<file path="src/rtl/nibble_serial_adder.sv">
// -----------------------------------------------------------------------------
// nibble_serial_adder
//
// Purpose: computes a wide sum s = a + b + cin one 4-bit nibble per clock. A
// single 4-bit carry-select slice is reused for every nibble. The carry out of
// nibble k is registered and becomes the carry-in of nibble k+1 on the next
// cycle, so no combinational carry path runs between nibbles.
//
// Parameters:
//   NIBBLES  number of nibbles (1..16); operand width W = 4*NIBBLES
//
// Ports:
//   clk    in   1  clock, rising edge
//   rst_n  in   1  asynchronous active-low reset
//   start  in   1  request a new add (sampled only in IDLE or DONE)
//   a, b   in   W  operands, latched on an accepted start
//   cin    in   1  carry into nibble 0, latched on an accepted start
//   s      out  W  sum, valid from done until the next accepted start
//   cy     out  1  carry out of the top nibble (bit W of a+b+cin)
//   ovf    out  1  two's-complement signed overflow
//   busy   out  1  high while nibbles are being processed
//   done   out  1  one-cycle pulse when s/cy/ovf become valid
// -----------------------------------------------------------------------------

// 4-bit carry-select slice: the low two bits ripple from cin while the high
// two bits are precomputed for both carry values and selected by the low
// half's carry-out.
module carry_select_slice4 (
   input  logic [3:0] i_a,
   input  logic [3:0] i_b,
   input  logic       i_cin,
   output logic [3:0] o_sum,
   output logic       o_cout
);
   logic [2:0] w_lo;
   logic [2:0] w_hi0;
   logic [2:0] w_hi1;
   logic [2:0] w_hi;

   assign w_lo   = {1'b0, i_a[1:0]} + {1'b0, i_b[1:0]} + {2'b00, i_cin};
   assign w_hi0  = {1'b0, i_a[3:2]} + {1'b0, i_b[3:2]};
   assign w_hi1  = {1'b0, i_a[3:2]} + {1'b0, i_b[3:2]} + 3'd1;
   assign w_hi   = w_lo[2] ? w_hi1 : w_hi0;
   assign o_sum  = {w_hi[1:0], w_lo[1:0]};
   assign o_cout = w_hi[2];
endmodule

module nibble_serial_adder #(
   parameter  int NIBBLES = 4,
   localparam int W       = 4 * NIBBLES
) (
   input  logic         clk,
   input  logic         rst_n,
   input  logic         start,
   input  logic [W-1:0] a,
   input  logic [W-1:0] b,
   input  logic         cin,
   output logic [W-1:0] s,
   output logic         cy,
   output logic         ovf,
   output logic         busy,
   output logic         done
);
   localparam int IW = $clog2(NIBBLES + 1);
   localparam logic [IW-1:0] IDX_LAST = IW'(NIBBLES - 1);

   typedef enum logic [1:0] {
      IDLE = 2'd0,
      RUN  = 2'd1,
      DONE = 2'd2
   } state_t;

   state_t        r_state;
   logic [W-1:0]  r_a_sh;
   logic [W-1:0]  r_b_sh;
   logic          r_c;
   logic [IW-1:0] r_idx;
   logic [W-1:0]  r_s;
   logic          r_cy;
   logic          r_ovf;
   logic          r_am;
   logic          r_bm;

   logic [3:0]    w_nsum;
   logic          w_ncarry;
   logic [W-1:0]  w_s_next;

   carry_select_slice4 u_slice (
      .i_a    (r_a_sh[3:0]),
      .i_b    (r_b_sh[3:0]),
      .i_cin  (r_c),
      .o_sum  (w_nsum),
      .o_cout (w_ncarry)
   );

   // New nibble enters at the top of the result register; after NIBBLES
   // passes nibble 0 has walked down to bits [3:0]. Written as a shift of the
   // concatenation so it also holds for a single-nibble configuration.
   assign w_s_next = W'({w_nsum, r_s} >> 4);

   // NOTE: all state uses non-blocking assignments so every register samples
   // the pre-edge values; the async reset clears all of it, including outputs.
   always_ff @(posedge clk or negedge rst_n) begin
      if (!rst_n) begin
         r_state <= IDLE;
         r_a_sh  <= '0;
         r_b_sh  <= '0;
         r_c     <= 1'b0;
         r_idx   <= '0;
         r_s     <= '0;
         r_cy    <= 1'b0;
         r_ovf   <= 1'b0;
         r_am    <= 1'b0;
         r_bm    <= 1'b0;
      end else begin
         case (r_state)
            IDLE, DONE: begin
               if (start) begin
                  r_a_sh  <= a;
                  r_b_sh  <= b;
                  r_c     <= cin;
                  r_am    <= a[W-1];
                  r_bm    <= b[W-1];
                  r_idx   <= '0;
                  r_state <= RUN;
               end else begin
                  r_state <= IDLE;
               end
            end
            RUN: begin
               r_s    <= w_s_next;
               r_c    <= w_ncarry;
               r_a_sh <= r_a_sh >> 4;
               r_b_sh <= r_b_sh >> 4;
               r_idx  <= r_idx + 1'b1;
               if (r_idx == IDX_LAST) begin
                  // Last nibble: its sum bit 3 is the new result MSB.
                  r_cy    <= w_ncarry;
                  r_ovf   <= (r_am == r_bm) && (w_nsum[3] != r_am);
                  r_state <= DONE;
               end
            end
            default: r_state <= IDLE;
         endcase
      end
   end

   assign s    = r_s;
   assign cy   = r_cy;
   assign ovf  = r_ovf;
   assign busy = (r_state == RUN);
   assign done = (r_state == DONE);
endmodule

</file>
<file path="config.mk">
export PLATFORM = asap7
export DESIGN_NAME = nibble_serial_adder
export DESIGN_NICKNAME = d
export VERILOG_FILES = /design/src/rtl/nibble_serial_adder.sv
export SDC_FILE = /design/constraint.sdc
export NUM_CORES = 1
export LEC_CHECK = 0
export BUFFER_PORTS_ARGS = -buffer_cell BUFx2_ASAP7_75t_R
export CAP_MARGIN = 10
export CORE_MARGIN = 2
export CORE_UTILIZATION = 31
export CORNER = TC
export CTS_BUF_LIST = BUFx8_ASAP7_75t_R
export DETAILED_ROUTE_END_ITERATION = 10
export PLACE_DENSITY_LB_ADDON = 0.1
export SYNTH_ARGS = -nofsm -noshare
export SYNTH_HDL_FRONTEND = slang
export SYNTH_SLANG_ARGS = --single-unit
</file>
<file path="constraint.sdc">
# times in ps, capacitances in fF
create_clock -name clk -period 415 [get_ports clk]
set_clock_uncertainty 10 [all_clocks]
set_input_delay 20.75 -clock clk [delete_from_list [all_inputs] [get_ports clk]]
set_output_delay 20.75 -clock clk [all_outputs]
set_load 5 [all_outputs]
</file>
Word level (Yosys, flattened, before mapping)
Cells that the tools add are included.

Register bits: 58. Bits in latches: 0. Bits in writable memories: 0. Memory bits (read-only): 0. Input bits: 36. Output and inout port bits: 20. Word-level logic and storage cells: 41. Memories kept: 0.

Add/subtract/negate cells: 5. Multipliers: 0. Div/mod/pow operators: 0. Magnitude comparators: 0. Equality and inequality tests: 7. Shift-type cells: 0. Multiplexer cells: 12. Bitwise logic cells: 0. Reductions and logical operators: 7.

Operators with widths (number): $pmux 16 s2 (2); $mux 16 (2); $add 2x2->3 (2); $add 3x1->3 const B (2); $mux 3 (2); $pmux 3 s2 (1); $reduce_and 2->1 (3); $pmux 2 s2 (1); $add 3x1->3 (1); $eq 3x2->1 const B (1); $eq 2x1->1 const B (1); $eq 2x2->1 const B (1); $logic_not 2->1 (1); $mux 1 (2); $mux 2 (1); $ne 2x1->1 const B (1); $ne 2x2->1 const B (1); $pmux 1 s2 (1); $reduce_bool 2->1 (1); $reduce_or 2->1 (1); $eq 1x1->1 (1); $logic_and 1x1->1 (1); $ne 1x1->1 (1).

Longest topological paths before layout
Gate-level depths: netlist of the first run.

Word-level depth: 5. Gate-level depth with buffers: 7. Mapped depth without buffers: 7.

Modules after synthesis
Synthesis of the first run repeated with hierarchy kept, for this count alone.

Cells, all modules: 267. Area, all modules: 39.774 sq um.

Modules (own cells, without submodules): nibble_serial_adder (times used 1, cells each 253, area an instance 38.098 sq um, sequential area each 21.987 sq um); carry_select_slice4 (times used 1, cells each 14, area an instance 1.677 sq um, sequential area each 0.000 sq um).

Least setup slack after synthesis of the first run
OpenSTA, ideal clock, no wires.

Kind: reg-to-reg. Start point: register r_b_sh[2]. End point: register r_ovf, in the netlist ovf. Library setup time: 19.0 ps. Data arrival time: 244.5 ps. Data required time: 386.0 ps. Setup slack: 141.5 ps. Stages on the path, launching flop included: 7. Buffers on the path: 0. Clock period less this slack: 273.5 ps. Cells stage by stage: DFFASRHQNx1 -> NOR2x1 -> FAx1 -> INVx1 -> AND3x1 -> OA21x2 -> OA31x2.

Word-level cells in the longest chain between the ends: 5.

RTL lines: start: declaration (line 75) `logic [W-1:0] r_b_sh;`; start signal: assignment (line 134) `r_b_sh <= r_b_sh >> 4;`; $add 2x2->3 (*) (line 41, 42); $add 3x1->3 (line 42) `assign w_hi1 = {1'b0, i_a[3:2]} + {1'b0, i_b[3:2]} + 3'd1;`; $mux 3 (*) (line 43) `assign w_hi = w_lo[2] ? w_hi1 : w_hi0;`; $ne 1x1->1 (*) (line 139) `r_ovf <= (r_am == r_bm) && (w_nsum[3] != r_am);`; $logic_and 1x1->1 (*) (line 139); end signal: assignment (line 139); end: declaration (line 80) `logic r_ovf;`.

Mark *: on every way between the ends. The rest lies on a longest branch, timed or not. A chain may end at the register's enable or synchronous reset.

Worst setup path after layout of the first run
Start point: register r_state[0]. End point: output busy.

Word-level cells in the longest chain between the ends: 1.

RTL lines: start: declaration (line 73) `state_t r_state;`; start signal: assignment (line 105) `r_state <= IDLE;`; start signal: assignment (line 125) `r_state <= RUN;`; start signal: assignment (line 127) `r_state <= IDLE;`; $eq 2x1->1 (line 151) `assign busy = (r_state == RUN);`; end: declaration (line 61) `output logic busy,`.

Every way passes these cells.

==> summary.md, run 1 <==
| Metric | Value |
|---|---|
| Vias/cell | between 5 and 6 |
| Setup TNS | 0 ps |
| Initial Util | 0.3184 |
| Inserted Clock Buffers | 9 |
| Status | completed |
| Fill cells | between 600 and 700 |
| Core box area | about 120 µm² |
| Synth warnings | 1 |
| Routed Wire Length | 905 µm |
| FP Rows | 41 |
| Congestion Overflow GR | 0 |
| PnR Total Power | roughly 0.93 mW |
| Sw Pwr | about 0.36 mW |
| Total Routing Usage GR | 0.04916 |
| Main synth FF type | DFFASRHQNx1 |
| Slew Viols, Final | 0 |
| Area grow syn2layout | 33.90% |
| Post-CTS setup buffer count | 0 |
| DRT antenna net count | 0 |
| Vias in the first global route | around 2,800 |
| Clock Tree Buf Depth | 2 |
| Initial DRC Count | 99 |
| # IOs | 56 |
| Dpl hpwl | 612 µm |
| Fmax | 3.134 GHz |
| # diodes | 0 |
| Worst-path clk slew | 14 ps |
| Part of the power in registers | 0.324 |
| FF+latch count, synth | 58 |
| Crit-path slowest cell | INVx1 |
| Die height | 15.27 µm |
| Cell family with most CP delay | buffers and inverters |
| Pwr Density | around 18,000 nW/µm² |
| RSZ-0062 raised after global routing | no |
| Max Cap Violations | 0 |
| Crit-path cells | INVx2 > NAND2x1 > INVx1 > BUFx2 |
| Worst-Margin Slew | roughly 190 ps |
| Min Tclk post-route | 319.1 ps |
| Final period utilization | 0.7690 |
| HP Class | in -> reg |
| Setup CP Type | reg -> out |
| Synth async-reset ratio | 1.000 |
| CP max FO | 21 |
| Layout Nets | 459 |
| Layout cell share with drive strength beyond 1 | 0.3467 |
| Crit path arrival time | 288 ps |
| DIE AREA | 233.3 µm² |
| Post-synth cell types | 24 |
| Internal power | 0.5735 mW |
| Sequential Area | 21.99 µm² |
| H-tree levels | 3 |
| Clock power frac | 0.165 |
| Detailed-router iteration count before antenna repair | 4 |
| Sw Share | 0.3828 |
| CTS sink cnt | 58 |
| Slew margin rel. | 0.4181 |
| Mapped Area | 39.40 µm² |
| Leak | 32.88 nW |
| Setup violations, final | 0 |
| First-pass GRT wire length | 1436 µm |
| Post-Syn Instances | 265 |
| Sequential-to-total area share from yosys stat | 0.5581 |
| Port Buffers | 55 |
| Synth Area per Inst | between 0.1 and 0.15 µm² |
| Multi-input gate area in the final layout | 13.34 µm² |
| Max incr delay on CP | 79 ps |
| Die X-Extent | 15.27 µm |
| RD Place Congestion | 0.5412 |
| Setup crit start kind | flip-flop |
| Worst Setup End Kind | output port |
| CTS root buf | BUFx8 |
| Clock Latency Late Sink | 52 ps |
| Worst EP required | between 300 and 400 ps |
| Final hold viol count | 0 |
| Worst VDD drop | between 7 and 8 mV |
| Via Count | 3,025 |
| DRC | 0 |
| CTS tree | built |
| Wirelength per Cell | about 1.8 µm |
| Comb power frac | 0.511 |
| Post-cts resize count | 0 |
| Largest net degree at the start of global routing | 43 |
| Worst path bufs/invs | 3 |
[cell usage after synthesis (all sizes together) (3+ instances only)]
library cell,number,area share
NOR2,6,0.013
DFFASRHQN,58,0.56
OA21,16,0.041
INV,61,0.070
AND2,5,0.011
AO32,32,0.095
AOI21,3,0.0089
AO21,32,0.071
OR3,15,0.033
XNOR2,3,0.012
BUF,16,0.032
AND3,5,0.011
NAND2,5,0.011
FA,3,0.016
[timing repair]
| action | in CTS | in global routing |
|---|---|---|
| setup endpoints to repair | 0 | 0 |
| hold buffers | 43 | 0 |
| hold endpoints to repair | 60 | 0 |
[layout by cell type, fill, tap and decap left out, drive strengths merged]
cell type / instances
AND3: 5
FA: 3
TIEHI: 58
OR2: 1
AO21: 32
OR5: 1
AO221: 1
NOR2: 6
AND2: 5
AO32: 32
BUF: 114
DFFASRHQN: 58
NAND2: 5
INV: 65
AOI21: 3
OA21: 16
OR3: 15
XNOR2: 3
OA31: 1
[area by class of cell]
class	instances	area share
clock buffers	11	0.03648
clock inverters	4	0.004146
flip-flops and latches	58	0.4168
multi-input cells	129	0.2529
repair buffers	103	0.1437
tie cells	58	0.04809
well taps	82	0.04533
inverters	61	0.05252
[through the flow]
stage	area (µm²)	hold slack (ps)	cells	utilization	setup slack, ps
global placement	47.47	38.35	448	0.3836	116.5
finish	52.75	2.368	506	0.4263	95.88
floorplan	41.89	-10.41	322	-	141.5
CTS	52.75	1.443	506	0.4263	95.03
global route	52.75	1.209	506	0.4263	80.26
detailed placement	47.47	38.56	448	0.3836	114.3
[final timing paths]
kind | slack, ps | startpoint | cells past startpoint | to
setup / recovery | 96 | r_state[0] | 4 | busy
hold / removal | 2 | a[15] | 3 | r_am
setup reg to reg | 99 | r_state[0] | 6 | r_b_sh[14]
hold reg to reg | 48 | cy | 1 | cy
max in group asynchronous | 278 | rst_n | 3 | r_b_sh[3]
min in group asynchronous | 10 | rst_n | 2 | ovf
[logic make-up (layout without fill, tap and decap cells)]
logic type / Yosys count / after routing / synth area share
compound gates: 85 / 85 / 0.2254
xor+xnor: 3 / 3 / 0.01221
fa+ha+maj: 3 / 3 / 0.01554
buf+inv: 77 / 179 / 0.1021
flops: 58 / 58 / 0.5581
other cells: 1 / 58 / 0.001110
simple gates: 38 / 38 / 0.08549
[worst min-delay path: stages]
cell    delay, ps
BUFx2          15
BUFx2          20
AO21x1         21
[layer usage]
metal | vias to the layer above | wire length [µm] | global-route usage
M1 | 1140 | - | -
M2 | 1677 | 363 | 0.1064
M3 | 171 | 421 | 0.09461
M4 | 37 | 79 | 0.02032
M5 | 0 | 40 | 0.02048
M6 | 0 | 0 | 0
M7 | - | 0 | 0
[flip-flops by register name (all words and copies together) (netlist names)]
signal,count
cy,1
ovf,1
r_a_sh,16
r_am,1
r_b_sh,16
r_bm,1
r_c,1
r_idx,3
r_state,2
s,16
[power by group through the flow]
stage	combinational, mW	clock [mW]	sequential (mW)
final	0.475	0.153	0.301
after global routing	0.503	0.162	0.305
after CTS	0.480	0.155	0.302
after detailed placement	0.471	0	0.305
after global placement	0.469	0	0.305
after floorplan	0.402	0	0.303
Power figures use the tool's default switching activity.
==> run 2, diff against run 1 <==
--- a/config.mk
+++ b/config.mk
@@ -5,6 +5,7 @@
 export SDC_FILE = /design/constraint.sdc
 export NUM_CORES = 1
 export LEC_CHECK = 0
+export ABC_AREA = 1
 export BUFFER_PORTS_ARGS = -buffer_cell BUFx2_ASAP7_75t_R
 export CAP_MARGIN = 10
 export CORE_MARGIN = 2
==> constraint.sdc (replaced) <==
# times in ps, capacitances in fF
create_clock -name clk -period 310 [get_ports clk]
set_clock_uncertainty 10 [all_clocks]
set_input_delay 15.5 -clock clk [delete_from_list [all_inputs] [get_ports clk]]
set_output_delay 15.5 -clock clk [all_outputs]
set_load 5 [all_outputs]
==> summary.md, run 2 <==
| Metric | Value |
|---|---|
| Routed Wire Length | 861 µm |
| Worst VDD drop | 4.744 mV |
| CP max FO | 2 |
| Mapped Area | ~41 µm² |
| Setup crit start kind | flip-flop |
| Clock Latency Late Sink | 53 ps |
| Ranking of synthesized cells by area | DFFASRHQNx1 (54%), NOR2x1 (9.7%), INVx1 (6.8%) |
| Final core utilization | 0.4454 |
| Max Cap Violations | 0 |
| Largest net degree at the start of global routing | 59 |
| Adder-cell share of the synthesized area | 0.01504 |
| HP Class | in -> async |
| Max incr delay on CP | 55 ps |
| Final hold viol count | 20 |
| Synth Area per Inst | 0.1530 µm² |
| Commonest non-fill, non-tap cell in the layout | BUFx2 |
| RD Place Congestion | between 0.5 and 0.6 |
| Leak | roughly 34 nW |
| Simple-gate portion of the synthesized area | 0.1372 |
| Clock Tree Buf Depth | 2 |
| Synth warnings | 1 |
| Crit-path slowest cell | DFFASRHQNx1 |
| Crit path arrival time | 297 ps |
| Via Count | ~3,000 |
| Dpl hpwl | about 590 µm |
| Vias in the first global route | 2,816 |
| Vias/cell | 5.470 |
| Status | finished with violations |
| Setup CP Type | reg -> reg |
| # IOs | 56 |
| Die height | 15.46 µm |
| Post-CTS setup buffer count | 0 |
| Crit-path most repeated cell | INVx1 |
| RSZ-0062 raised after global routing | no |
| Setup TNS | 0 ps |
| Pre-CTS WS | 36.78 ps |
| Sequential-to-total area share from yosys stat | 0.5401 |
| Complex-gate fraction of the synthesized area | 0.1805 |
| Worst EP required | between 300 and 400 ps |
| Synth async-reset ratio | 1.000 |
| Detailed-router iteration count before antenna repair | 4 |
| Layout Nets | between 400 and 500 |
| Min Tclk post-route | 273.5 ps |
| Die X-Extent | around 15 µm |
| Final hold slack | -9.131 ps |
| Fmax | 3.657 GHz |
| CTS sink cnt | 58 |
| Post-Syn Instances | 266 |
| Synth area leader | DFFASRHQNx1 |
| Area grow syn2layout | 38.00% |
| Congestion Overflow GR | 0 |
| Fill cells | 710 |
| Final period utilization | 0.8821 |
| PnR Total Power | 1.284 mW |
| Largest family of logic cells by synthesized area | compound AO/OA/AOI/OAI gates |
| Post-synth top cells | INVx1 (63), DFFASRHQNx1 (58), NOR2x1 (45) |
| Crit-path cells | INVx1 > FAx1 > INVx1 > FAx1 > INVx1 > NAND3x1 > AND2x2 > NAND2x1 > AOI21x1 |
| Layout cell share with drive strength beyond 1 | 0.3682 |
| DRC | 0 |
| DIE AREA | 239.0 µm² |
| Worst path bufs/invs | 3 |
| Worst-path clk slew | ~15 ps |
| FF+latch count, synth | 58 |
| Wire length on M2 | approximately 380 µm |
| H-tree levels | 3 |
| CTS tree | built |
| Most frequent cell after synthesis | INVx1 |
| Setup violations, final | 0 |
| Slew margin rel. | 0.3776 |
| Register-to-register setup slack | 37 ps |
| Port Buffers | 55 |
| Post-synth cell types | 29 |
| FP Rows | between 40 and 50 |
| DRT antenna net count | 0 |
| Share of the synthesized area in the top cell type | 0.5401 |
| Wirelength per Cell | about 1.6 µm |
| Cell family with most CP delay | simple AND/OR/NAND/NOR gates |
| # diodes | 0 |
| Core box area | between 100 and 150 µm² |
| First-pass GRT wire length | 1381 µm |
| CTS root buf | BUFx8 |
| Failing checks | hold timing |
| Most frequent cells in the layout | BUFx2 (125), INVx1 (65), DFFASRHQNx1 (58), TIEHIx1 (58), NOR2x1 (45) |
| WL M4 | 53 µm |
| Pwr Density | ~23,000 nW/µm² |
| Final WS setup | approximately 37 ps |
| Main synth FF type | DFFASRHQNx1 |
| Slew Viols, Final | 0 |
| Worst-Margin Slew | 199.2 ps |
| Worst Setup End Kind | flip-flop |
| Inserted Clock Buffers | 9 |
| Total Routing Usage GR | 0.04524 |
| Initial Util | 0.3227 |
| XOR/XNOR share of the synthesized area | 0.01182 |
| M3 wire len | 385 µm |
| Initial DRC Count | 98 |
==> run 2: routing by layer <==
layer / vias to the layer above / share of wire / GRT usage
M4: 35 / 0.062 / 0.01870
M2: 1628 / 0.44 / 0.1020
M6: 0 / 0 / 0
M7: - / 0 / 0
M5: 0 / 0.048 / 0.02116
M3: 133 / 0.45 / 0.08163
M1: 1163 / - / -
==> run 2: worst paths after layout <==
check | from | endpoint | depth (start not counted)
min reg2reg | r_idx[2] | r_idx[2] | 2
max in group asynchronous | rst_n | r_a_sh[3] | 2
max | r_c | ovf | 9
min in group clk | start | r_b_sh[15] | 3
max reg2reg | r_c | ovf | 9
min | rst_n | s[3] | 2
==> run 2: power breakdown <==
| part | switching [mW] | total [mW] | internal, mW |
|---|---|---|---|
| Sequential | 0.0638 | 0.418 | 0.354 |
| Clock | 0.0837 | 0.227 | 0.143 |
| Combinational | 0.367 | 0.639 | 0.272 |
==> run 2: cells by family (layout without fill, tap and decap cells) <==
kind of cell,after synthesis,in the layout
AOI/OAI and AO/OA,62,62
xor gates and xnor gates,3,3
adders and majority gates,3,3
buffers and inverters,78,214
DFF,58,58
other,1,58
and+or+nand+nor,61,61
==> run 2: final cells by class <==
type                    instances  area, µm²  area share
flip-flops and latches         58      21.99      0.3914
multi-input cells             129      14.03      0.2497
repair buffers                133      9.871      0.1757
inverters                      65      2.931     0.05217
tie cells                      58      2.537     0.04516
well taps                      82      2.391     0.04256
clock buffers                  13      2.274     0.04049
clock inverters                 3     0.1604    0.002855
==> run 2: through the flow <==
| step | hold slack [ps] | cell area (µm²) | std cells |
|---|---|---|---|
| after detailed placement | 33.36 | 48.64 | 455 |
| after global placement | 33.11 | 48.64 | 455 |
| final | -9.131 | 56.18 | 541 |
| after CTS | 0.04920 | 56.10 | 540 |
| after global routing | 2.059 | 56.18 | 541 |
| after floorplan | -15.66 | 43.20 | 323 |
==> run 2: repair_timing <==
| action | in CTS | in global routing |
|---|---|---|
| endpoints found under the hold margin | 35 | 1 |
| hold buffers | 69 | 1 |
| gates resized for setup | 0 | 0 |
==> run 2: worst reg2reg max path, delay by kind of cell, from the launching register on <==
kind	cells	stage delay, ps
fa+ha+maj	2	55
buf+inv	3	59
flops	1	55
compound gates	1	11
simple gates	3	63
==> run 3, diff against run 2 <==
--- a/config.mk
+++ b/config.mk
@@ -5,7 +5,6 @@
 export SDC_FILE = /design/constraint.sdc
 export NUM_CORES = 1
 export LEC_CHECK = 0
-export ABC_AREA = 1
 export BUFFER_PORTS_ARGS = -buffer_cell BUFx2_ASAP7_75t_R
 export CAP_MARGIN = 10
 export CORE_MARGIN = 2
==> summary.md, run 3 (synthesis results as in run 1) <==
| Metric | Value |
|---|---|
| Multi-input gate area in the final layout | 13.34 µm² |
| Worst EP required | 285 ps |
| Port Buffers | 55 |
| Internal power | about 0.8 mW |
| Wire length on M2 | 381 µm |
| Layout cell share with drive strength beyond 1 | 0.3653 |
| CTS sink cnt | between 50 and 60 |
| Vias in the first global route | 2,915 |
| Detailed-router iteration count before antenna repair | 3 |
| Via Count | 3,051 |
| Total Routing Usage GR | 0.05142 |
| Setup TNS | 0 ps |
| Sequential Area | 21.99 µm² |
| Setup crit start kind | flip-flop |
| Area grow syn2layout | 37.34% |
| Crit path arrival time | 274 ps |
| Pwr Density | 23,810 nW/µm² |
| Comb power frac | 0.506 |
| Fmax | 3.334 GHz |
| Initial DRC Count | 102 |
| Non-filler instance count after layout | 520 |
| Final hold viol count | 0 |
| Fill cells | 706 |
| DIE AREA | between 200 and 250 µm² |
| Clock Latency Late Sink | around 53 ps |
| Max Cap Violations | 0 |
| Slew margin rel. | 0.6172 |
| Dpl hpwl | ~630 µm |
| Routed Wire Length | 957 µm |
| Worst-Margin Slew | 122.5 ps |
| Most frequent cells in the layout | BUFx2 (107), INVx1 (60), DFFASRHQNx1 (58), TIEHIx1 (58) |
| First-pass GRT wire length | ~1500 µm |
| DRC | 0 |
| Inserted Clock Buffers | 9 |
| Initial Util | 0.3184 |
| RSZ-0062 raised after global routing | no |
| Final period utilization | 0.9674 |
| Die X-Extent | between 15 and 20 µm |
| Largest net degree at the start of global routing | 35 |
| RD Place Congestion | ~0.55 |
| Part of the power in registers | 0.316 |
| Core box area | 123.7 µm² |
| Status | completed |
| Clock Tree Buf Depth | 2 |
| Congestion Overflow GR | 0 |
| Wirelength per Cell | between 1.5 and 2 µm |
| CP max FO | 21 |
| Worst VDD drop | a little over 10 mV |
| CTS tree | built |
| # diodes | 0 |
| M3 wire len | roughly 450 µm |
| DRT antenna net count | 0 |
| WL M4 | 70 µm |
| FP Rows | 41 |
| Vias/cell | about 5.9 |
| Setup violations, final | 0 |
| Die height | 15.27 µm |
| Sw Pwr | 0.4849 mW |
| Commonest non-fill, non-tap cell in the layout | BUFx2 |
| H-tree levels | 3 |
| CTS root buf | BUFx8 |
| Min Tclk post-route | between 200 and 300 ps |
| HP Class | in -> async |
| Dpl cells | 451 |
| Slew Viols, Final | 0 |
| Final hold slack | between 1.5 and 2 ps |
| Setup CP Type | reg -> out |
| Leak | 34.57 nW |
| Worst-path clk slew | 14 ps |
| Worst Setup End Kind | output port |
| Final core utilization | 0.4373 |
| Layout Nets | ~470 |
| Clock power frac | 0.178 |
| # IOs | 56 |
| Sw Share | 0.3763 |
## run 3: power by group through the flow
| stage | combinational (mW) | clock, mW | sequential (mW) |
|---|---|---|---|
| final | 0.652 | 0.229 | 0.407 |
| after global routing | 0.691 | 0.239 | 0.413 |
| after CTS | 0.658 | 0.232 | 0.408 |
| after detailed placement | 0.639 | 0 | 0.412 |
| after global placement | 0.636 | 0 | 0.411 |
| after floorplan | 0.538 | 0 | 0.405 |
## run 3: metal layers
| layer | GRT usage | part of all wire | vias to the layer above |
|---|---|---|---|
| M2 | 0.1046 | 0.40 | 1706 |
| M1 | - | - | 1167 |
| M5 | 0.02560 | 0.052 | 0 |
| M6 | 0 | 0 | 0 |
| M3 | 0.1018 | 0.47 | 137 |
| M4 | 0.02084 | 0.073 | 41 |
| M7 | 0 | 0 | - |
## run 3: final timing paths
| kind | from | to | slack [ps] | cells after the start |
|---|---|---|---|---|
| min in group clk | b[10] | r_b_sh[10] | 6 | 4 |
| max | r_state[1] | busy | 10 | 5 |
| min | rst_n | ovf | 2 | 4 |
| max in group asynchronous | rst_n | r_a_sh[8] | 238 | 4 |
| min reg2reg | cy | cy | 49 | 1 |
| max reg2reg | r_b_sh[2] | ovf | 20 | 6 |
## run 3: what timing repair did
item / CTS / global route
hold buffers: 52 / 0
setup endpoints to repair: 0 / 1
setup buffers: 0 / 1
hold endpoints to repair: 60 / 0
resized for setup: 0 / 0
## run 3: metrics by stage
step | setup slack, ps | instance area, µm² | power [mW]
4_1_cts | 8.997 | 54.02 | 1.298
3_3_place_gp | 23.45 | 47.79 | 1.047
5_1_grt | 0.5143 | 54.11 | 1.343
6_report | 10.09 | 54.11 | 1.288
2_1_floorplan | 36.53 | 41.89 | 0.9436
3_5_place_dp | 19.00 | 47.79 | 1.051
## run 3: layout make-up
class | count | area share
inverters | 61 | 0.05120
well taps | 82 | 0.04419
clock buffers | 13 | 0.04204
flip-flops and latches | 58 | 0.4064
repair buffers | 116 | 0.1598
multi-input cells | 129 | 0.2466
tie cells | 58 | 0.04689
clock inverters | 3 | 0.002964
## run 3: worst max-delay path: stages, from the launching register on
cell,delay (ps)
DFFASRHQNx1,82
NAND2x1,25
BUFx3,26
INVx1,9
BUFx3,34
BUFx2,39
